$ cat src/rtl/rca16cla.sv
// 16-bit adder built from four 4-bit carry-lookahead slices with inter-slice ripple.
// The sum and carry-out are registered, so results appear one clock after the operands.
module rca16cla (
    input  logic        clk,
    input  logic        rst_n,
    input  logic [15:0] a,
    input  logic [15:0] b,
    input  logic        cin,
    output logic [15:0] s,
    output logic        cout
);

    localparam int unsigned WIDTH      = 16;
    localparam int unsigned SLICE_W    = 4;
    localparam int unsigned NUM_SLICES = WIDTH / SLICE_W;

    logic [WIDTH-1:0] p;
    logic [WIDTH-1:0] g;
    logic [WIDTH-1:0] sum_c;
    logic             carry_c;

    // Returns {carry_out, sum[3:0]}; each internal carry is a flat sum-of-products.
    function automatic logic [SLICE_W:0] cla_slice(
        input logic [SLICE_W-1:0] sp,
        input logic [SLICE_W-1:0] sg,
        input logic               ci
    );
        logic [SLICE_W:0] c;
        c[0] = ci;
        c[1] = sg[0] | (sp[0] & ci);
        c[2] = sg[1] | (sp[1] & sg[0]) | (sp[1] & sp[0] & ci);
        c[3] = sg[2] | (sp[2] & sg[1]) | (sp[2] & sp[1] & sg[0])
             | (sp[2] & sp[1] & sp[0] & ci);
        c[4] = sg[3] | (sp[3] & sg[2]) | (sp[3] & sp[2] & sg[1])
             | (sp[3] & sp[2] & sp[1] & sg[0])
             | (sp[3] & sp[2] & sp[1] & sp[0] & ci);
        return {c[SLICE_W], sp ^ c[SLICE_W-1:0]};
    endfunction

    assign p = a ^ b;
    assign g = a & b;

    // Slice carries ripple: each slice consumes the previous slice's carry-out.
    always_comb begin
        sum_c   = '0;
        carry_c = cin;
        for (int k = 0; k < int'(NUM_SLICES); k++) begin
            {carry_c, sum_c[k*SLICE_W +: SLICE_W]} =
                cla_slice(p[k*SLICE_W +: SLICE_W], g[k*SLICE_W +: SLICE_W], carry_c);
        end
    end

    always_ff @(posedge clk or negedge rst_n) begin
        if (!rst_n) begin
            s    <= '0;
            cout <= 1'b0;
        end else begin
            s    <= sum_c;
            cout <= carry_c;
        end
    end

endmodule

$ cat config.mk
export PLATFORM = ihp-sg13g2
export DESIGN_NAME = rca16cla
export DESIGN_NICKNAME = d
export VERILOG_FILES = /design/src/rtl/rca16cla.sv
export SDC_FILE = /design/constraint.sdc
export NUM_CORES = 1
export LEC_CHECK = 0
export CAP_MARGIN = 20
export CORE_MARGIN = 20
export CORE_UTILIZATION = 25
export DETAILED_ROUTE_END_ITERATION = 16
export DONT_BUFFER_PORTS = 1
export PLACE_DENSITY = 0.44
export SYNTH_ARGS = -nofsm -noshare
export SYNTH_HDL_FRONTEND = slang
export SYNTH_SLANG_ARGS = --single-unit
$ cat constraint.sdc
create_clock -name clk -period 3.17 [get_ports clk]
set_input_delay 0.317 -clock clk [delete_from_list [all_inputs] [get_ports clk]]
set_output_delay 0.317 -clock clk [all_outputs]
set_load 0.005 [all_outputs]
==> impl_metrics.json, run 1 <==
{
  "cp_cell_sequence": "a22oi_1, a21oi_1, a221oi_1, or2_2, a221oi_1, nand3b_1, a221oi_1, or3_2, xnor2_1",
  "synthXorXnorAreaFrac_pct": 20.4,
  "syn-num-nets": 187,
  "dp_hpwl_mm": 4.08,
  "clock_path_buffers": 2,
  "powerDensity_nw_per_um2": 236,
  "crit_type": "in -> reg",
  "die_area_sq_um": 18300,
  "max_freq_mhz": 618,
  "cts_hold_buf": 0,
  "max_stage_delay_ns": 0.29,
  "wl_per_cell_um": 30.5,
  "slew_headroom_pct": 89.6,
  "drv_cap": 0,
  "place_area_sq_um": 2250,
  "drv_fanout": 0,
  "synth-main-ff-cell": "dfrbpq_1",
  "path_max_fanout": 6,
  "hold_violations": 0,
  "hold_path.class": "in -> reg",
  "synth_comb_area_leader": "simple AND/OR/NAND/NOR gates",
  "required_ns": 3.23,
  "timing.critical_path.buf_inv": 0,
  "vias": 1029,
  "syn_inst": 152,
  "viasPerCell": 6.47,
  "synth_compound_area_share_pct": 20.2,
  "synth_mux_area_share_pct": 0,
  "drt_wl_total_mm": 4.85,
  "yosys-top-cells-area": "dfrbpq_1, xnor2_1, a21oi_1, o21ai_1, nor2_1",
  "gp_congestion": 0.518,
  "setup_violations": 0,
  "rsz0062_at_grt": "false",
  "n_tap_cell": 0,
  "cts_tree": "built",
  "grt_max_degree": 18,
  "clk_pin_slew_ns": 0.04,
  "antenna_cells": 0,
  "route.detailed.drc": 0,
  "area_delta_synth_final_pct": 2.87,
  "hold_ws_ns": 0.209,
  "syn_area_sq_um": 2280,
  "antenna_found_initial": 0,
  "synth_most_common_cell": "xnor2_1",
  "min_path_cells": 1,
  "tightestPinTransition_ns": 0.261,
  "placeableCoreArea_sq_um": 8620,
  "htreeDepth": 2,
  "worst-endpoint-arrival_ns": 1.68,
  "drt_pass1_iterations": 4,
  "layout-drive-gt1-share_pct": 8.18,
  "cp-end-kind": "register",
  "die_w_um": 135,
  "fp.dieH_um": 135,
  "cts_setup_buffers": 0,
  "yosysSeqAreaShare_pct": 36.6,
  "cts-root-buf": "buf_4",
  "rows": 24,
  "fin_crit_ns": 1.62,
  "syn_avg_cell_area_sq_um": 15.0,
  "crit_top_cell": "a221oi_1",
  "p_leak_nw": 398,
  "cts-buffers-inserted": 5,
  "design_area_sq_um": 2340,
  "ir_drop_uv": 1350,
  "grt_pass1_wl_mm": 6.96,
  "power_mw": 0.553,
  "min_from": "a[0]",
  "ant_nets": 0,
  "slew_violations": 0,
  "cpLargestDelayFamily": "compound AO/OA/AOI/OAI gates",
  "track_usage_pct": 3.71,
  "port_buffers": 0,
  "synth_warnings": 1,
  "overflow": 0,
  "status": "complete, no violations",
  "netlist_top_cells_count": "xnor2_1, a21oi_1, dfrbpq_1",
  "critPathLaunchType": "primary input",
  "yosys.area.top_type": "dfrbpq_1",
  "synth_top_cell_area_share_pct": 36.6,
  "post-route-period-util_pct": 51.0,
  "cpMaxStageDelayCell": "a221oi_1",
  "grt_pass1_vias": 980,
  "nets": 193,
  "cts.sinks": 17,
  "synth_cell_types": 22,
  "tns_ns": 0,
  "drt_iter0_drc": 50,
  "holdPathEnd": "s[0]",
  "fin_util_pct": 27.1,
  "synth-seq-cells": 17,
  "ctsResizeCount": 0,
  "ios": 52,
  "start_util_pct": 26.4,
  "synth_simple_gate_area_share_pct": 20.5
}
==> kinds of logic after synthesis <==
group	after synthesis
xor gates and xnor gates	32
DFF	17
AOI/OAI and AO/OA	45
and+or+nand+nor	52
buffers and inverters	6
==> layout by cell type, fill, tap and decap left out, drive strengths merged <==
master	Yosys	final
a21o	4	4
a21oi	17	17
a221oi	5	5
a22oi	6	6
and2	8	8
buf	1	5
dfrbpq	17	17
inv	5	8
nand2	9	9
nand2b	2	2
nand3	2	2
nand3b	1	1
nor2	13	13
nor2b	1	1
nor3	5	5
o21ai	13	13
or2	7	7
or3	3	3
or4	1	1
xnor2	26	26
xor2	6	6
==> worst max-delay path by stage <==
stage,cells after the start,to,startpoint
2_1_floorplan,10,s[15],a[4]
3_3_place_gp,9,s[15],b[0]
3_5_place_dp,9,s[15],b[1]
4_1_cts,9,s[15],b[1]
5_1_grt,9,s[15],b[0]
6_report,9,s[15],b[1]
==> area by class of cell <==
cell class / count / area (sq um)
clock inverters: 3 / 16.3
flip-flops and latches: 17 / 833
multi-input cells: 129 / 1390
fillers: 604 / 6280
clock buffers: 5 / 72.6
inverters: 5 / 27.2
==> where the power goes <==
part           internal (mW)  switching [mW]
registers              0.344          0.0144
clock network         0.0608          0.0548
logic                 0.0417          0.0370
==> flip-flops by register name, indices dropped and copies added (netlist names) <==
signal,flops
s,16
cout,1
==> through the flow <==
stage	setup WS [ns]	std cells
global route	1.46	159
detailed placement	1.38	151
CTS	1.55	159
floorplan	1.55	152
global placement	1.47	151
finish	1.55	159
==> metal layers <==
layer / vias up / GRT usage [%] / wire, um
Metal3: 10 / 5.71 / 2080
Metal5: - / 0 / 0
Metal4: 0 / 0 / 36
Metal2: 465 / 9.60 / 2730
Metal1: 554 / - / -
Power figures use the tool's default switching activity.
==> inputs of run 2 (changes only) <==
- ABC_AREA: unset -> 1
- PLACE_DENSITY: 0.44 -> 0.46
- clock period: 3.17 -> 1.42 ns (I/O delays scaled with it)
==> impl_metrics.json, run 2 <==
{
  "nets": 201,
  "powerDensity_nw_per_um2": 549,
  "max_freq_mhz": 610,
  "die_w_um": 124,
  "yosys-top-cells-area": "dfrbpq_1, xor2_1, nand2_1, nand2_2, xnor2_1",
  "top_register": "s",
  "route.detailed.drc": 0,
  "track_usage_pct": 3.35,
  "cpLargestDelayFamily": "buffers and inverters",
  "syn_avg_cell_area_sq_um": 16.0,
  "ios": 52,
  "clock_path_buffers": 2,
  "synth-seq-cells": 17,
  "dp_hpwl_mm": 2.83,
  "port_buffers": 0,
  "largest_register_ffs": 16,
  "max_stage_delay_ns": 0.11,
  "ant_nets": 0,
  "netlist_top_cells_count": "nand2_1, xor2_1, dfrbpq_1, nand2_2",
  "cts.sinks": 17,
  "grt_pass1_vias": 845,
  "drv_fanout": 0,
  "htreeDepth": 2,
  "fin_util_pct": 33.4,
  "slew_headroom_pct": 94.0,
  "start_util_pct": 26.6,
  "status": "finished, violations left",
  "clk_pin_slew_ns": 0.04,
  "synth_top_cell_area_share_pct": 47.0,
  "gp_congestion": 0.516,
  "rows": 21,
  "power_mw": 1.22,
  "yosys.area.top_type": "dfrbpq_1",
  "vias": 818,
  "rsz0062_at_grt": "true",
  "p_leak_nw": 287,
  "multi_input_area_sq_um": 911,
  "ff_latch_area_sq_um": 833,
  "cts-buffers-inserted": 5,
  "hold_path.class": "in -> async",
  "synth-main-ff-cell": "dfrbpq_1",
  "syn-num-nets": 146,
  "layout_commonest_cell": "buf_1",
  "slew_violations": 0,
  "path_max_fanout": 2,
  "area_delta_synth_final_pct": 25.7,
  "ir_drop_uv": 1580,
  "overflow": 0,
  "setup_violations": 6,
  "hold_violations": 0,
  "violations": "setup timing",
  "wl_per_cell_um": 22.9,
  "cp-end-kind": "register",
  "die_area_sq_um": 15400,
  "top_regs": "s: 16 flops, cout: 1 flops",
  "cts-root-buf": "buf_4",
  "crit_top_cell": "buf_1",
  "tightestPinTransition_ns": 0.150,
  "n_tap_cell": 0,
  "yosysSeqAreaShare_pct": 47.0,
  "drt_pass1_iterations": 4,
  "placeableCoreArea_sq_um": 6670,
  "worst-endpoint-arrival_ns": 1.71,
  "syn_area_sq_um": 1770,
  "crit_type": "in -> reg",
  "mostFrequentLayoutCells": "buf_1, nand2_1, nand2_2",
  "fp.dieH_um": 124,
  "synth_most_common_cell": "nand2_1",
  "synth_cell_types": 14,
  "post-route-period-util_pct": 115,
  "antenna_found_initial": 0,
  "fillers": 449,
  "timing.final.ws_setup_ns": -0.220,
  "synth_warnings": 1,
  "viasPerCell": 4.90,
  "drt_wl_total_mm": 3.82,
  "cts_tree": "built",
  "critPathLaunchType": "primary input",
  "drt_iter0_drc": 22,
  "syn_inst": 111,
  "cpMaxStageDelayCell": "o21ai_1",
  "layout-drive-gt1-share_pct": 16.8,
  "required_ns": 1.49,
  "antenna_cells": 0,
  "drv_cap": 0,
  "grt_max_degree": 18,
  "timing.critical_path.buf_inv": 16,
  "grt_pass1_wl_mm": 5.40,
  "fin_crit_ns": 1.64
}
[run 2: cell count changes in the layout (fill, tap and decap cells not counted), sizes merged, moves of 6 or more]
cell | previous run | this run
a21oi | 17 | 2
a22oi | 6 | 0
and2 | 8 | 0
buf | 5 | 53
nand2 | 9 | 45
nor2 | 13 | 3
o21ai | 13 | 2
xnor2 | 26 | 6
xor2 | 6 | 18
[run 2: worst max path at each step]
stage / endpoint / slack (ns) / from / depth (start not counted)
floorplan: s[15] / -0.22 / a[0] / 27
global placement: s[15] / -0.31 / a[0] / 27
detailed placement: s[15] / -0.36 / a[0] / 27
CTS: s[15] / -0.15 / a[0] / 27
global route: s[4] / -0.37 / a[0] / 25
finish: s[4] / -0.22 / a[0] / 25
[run 2: what timing repair did]
action | in CTS | in global routing
hold buffers | 0 | 0
setup buffers | 20 | 18
hold endpoints to repair | 0 | 0
resized for setup | 1 | 3
endpoints found under the setup margin | 3 | 7
pin swaps | 3 | 6
[run 2: power by group]
group / total, mW / switching [mW] / internal, mW
logic: 0.194 / 0.0896 / 0.105
clock network: 0.251 / 0.116 / 0.135
registers: 0.777 / 0.0285 / 0.748
[run 2: per-layer routing]
layer	global-route usage (%)	routed length, um	vias to the layer above
Metal5	0	0	-
Metal4	0	5	0
Metal3	5.12	1470	2
Metal2	8.74	2340	350
Metal1	-	-	466
[run 2: layout make-up]
class / count / area share [%]
clock inverter: 3 / 0.733
clock buffer: 5 / 3.26
sequential: 17 / 37.4
inverter: 7 / 1.96
timing repair buffer: 48 / 15.7
multi-input combinational: 87 / 40.9
[run 2: kinds of logic (layout without fill, tap and decap cells)]
logic type | Yosys count | in the layout | share of synthesized area, %
buffers and inverters | 7 | 63 | 2.25
DFF | 17 | 17 | 47.0
AOI/OAI and AO/OA | 4 | 4 | 2.05
and+or+nand+nor | 59 | 59 | 29.0
xor gates and xnor gates | 24 | 24 | 19.7
[run 2: stage by stage]
stage	setup WS, ns	TNS, ns	hold WS (ns)	cells	cell area, sq um
finish	-0.220	-0.835	0.0482	167	2230
global route	-0.369	-1.96	0.0386	167	2230
CTS	-0.154	-0.658	0.0472	152	2110
detailed placement	-0.358	-1.29	0.246	124	1870
global placement	-0.314	-1.12	0.248	124	1870
floorplan	-0.221	-0.724	0.239	111	1770
==> inputs of run 3 (changes only) <==
- BUFFER_PORTS_ARGS: unset -> -buffer_cell sg13g2_buf_2
- CORE_UTILIZATION: 25 -> 40
- CTS_CLUSTER_SIZE: unset -> 5
- DONT_BUFFER_PORTS: 1 -> unset
- PLACE_DENSITY: 0.46 -> 0.78
==> impl_metrics.json, run 3 (synthesis gave the netlist of run 2 again) <==
{
  "status": "finished, violations left",
  "violations": "setup timing",
  "grt_max_degree": 9,
  "drv_fanout": 0,
  "antenna_found_initial": 0,
  "worst-endpoint-arrival_ns": 1.69,
  "hold_path.class": "in -> async",
  "cts-buffers-inserted": 5,
  "fillers": 198,
  "slew_violations": 0,
  "cts.sinks": 17,
  "port_buffers": 51,
  "nets": 276,
  "n_tap_cell": 0,
  "track_usage_pct": 6.05,
  "grt_pass1_wl_mm": 7.50,
  "placed_cells": 186,
  "cts_tree": "built",
  "max_freq_mhz": 614,
  "pre_cts_slack_ns": -0.402,
  "viasPerCell": 4.45,
  "cpMaxStageDelayCell": "nand3_1",
  "fin_cells": 242,
  "largest_register_ffs": 16,
  "vias": 1078,
  "cpLargestDelayFamily": "simple AND/OR/NAND/NOR gates",
  "clk_pin_slew_ns": 0.06,
  "overflow": 0,
  "drt_pass1_iterations": 4,
  "max_stage_delay_ns": 0.14,
  "grt_pass1_vias": 1189,
  "powerDensity_nw_per_um2": 442,
  "crit_top_cell": "nand2_2",
  "drt_iter0_drc": 34,
  "route.detailed.drc": 0,
  "ant_nets": 0,
  "top_register": "s",
  "top_regs": "s: 16 flops, cout: 1 flops",
  "cts-root-buf": "buf_2",
  "p_leak_nw": 89.0,
  "rows": 16,
  "required_ns": 1.48,
  "die_area_sq_um": 11300,
  "layout_commonest_cell": "buf_2",
  "tightestPinTransition_ns": 0.248,
  "setup_violations": 6,
  "fin_crit_ns": 1.63,
  "cp-end-kind": "register",
  "area_delta_synth_final_pct": 64.7,
  "wl_per_cell_um": 18.9,
  "post-route-period-util_pct": 115,
  "start_util_pct": 44.2,
  "critPathLaunchType": "primary input",
  "drv_cap": 0,
  "wl_metal4_um": 73,
  "hold_violations": 0,
  "path_max_fanout": 3,
  "drt_wl_total_mm": 4.57,
  "crit_type": "in -> reg",
  "clock_path_buffers": 2,
  "metal3_length_mm": 1.70,
  "timing.final.ws_setup_ns": -0.208,
  "dp_hpwl_mm": 3.29,
  "rsz0062_at_grt": "true",
  "fp.dieH_um": 107,
  "ios": 52,
  "layout-drive-gt1-share_pct": 36.4,
  "ir_drop_uv": 4150,
  "antenna_cells": 0,
  "gp_congestion": 0.517,
  "htreeDepth": 2,
  "cts_hold_buf": 0,
  "routedLengthmetal2_mm": 2.79,
  "die_w_um": 107,
  "slew_headroom_pct": 90.1,
  "placeableCoreArea_sq_um": 4010,
  "timing.critical_path.buf_inv": 1,
  "mostFrequentLayoutCells": "buf_2, buf_1, nand2_1"
}
run 3: cell types whose count changed in the layout (fill, tap and decap cells not counted):
cell / previous run / this run
nand2_2: 19 / 20
buf_8: 0 / 2
buf_1: 47 / 62
a21oi_2: 1 / 0
buf_16: 0 / 1
buf_4: 5 / 0
a21oi_1: 1 / 2
buf_2: 1 / 63
nand2_1: 26 / 25
run 3: how the worst max path moves through the flow:
| stage | start | to | depth (start not counted) |
|---|---|---|---|
| after floorplan | a[0] | s[15] | 27 |
| after global placement | a[0] | s[15] | 28 |
| after detailed placement | a[0] | s[15] | 28 |
| after CTS | b[0] | s[15] | 28 |
| after global routing | b[0] | s[15] | 28 |
| final | b[0] | s[15] | 28 |
run 3: cell type report:
cell class | instances | area, sq um | area share, %
repair buffers | 123 | 1070 | 36.7
inverters | 7 | 43.5 | 1.49
multi-input cells | 87 | 909 | 31.2
clock buffers | 5 | 45.4 | 1.56
flip-flops and latches | 17 | 833 | 28.6
clock inverters | 3 | 16.3 | 0.560
run 3: where the power goes:
group | total, mW | switching [mW] | internal, mW
Combinational | 0.351 | 0.153 | 0.198
Sequential | 0.759 | 0.0136 | 0.745
Clock | 0.180 | 0.103 | 0.0762
Total | 1.29 | 0.270 | 1.02
run 3: what timing repair did:
item / in CTS / in global routing
pin swaps: 6 / 7
gates cloned: 0 / 0
endpoints found under the setup margin: 4 / 11
setup buffers: 69 / 3
resized for setup: 3 / 14
run 3: stage by stage:
stage | power [mW] | area, sq um | utilization (%) | hold WS [ns] | TNS (ns)
2_1_floorplan | 0.884 | 1770 | - | 0.239 | -0.724
3_3_place_gp | 1.03 | 2410 | 60.2 | 0.320 | -1.39
3_5_place_dp | 1.04 | 2410 | 60.2 | 0.326 | -1.65
4_1_cts | 1.29 | 3020 | 75.3 | 0.143 | -1.46
5_1_grt | 1.35 | 2920 | 72.8 | 0.123 | -2.08
6_report | 1.29 | 2920 | 72.8 | 0.138 | -0.964
run 3: per-layer routing:
metal	track usage, %	vias up	share of wire (%)
Metal1	-	613	-
Metal2	17.6	445	61
Metal3	7.93	20	37
Metal4	0	0	1.6
Metal5	0	-	0
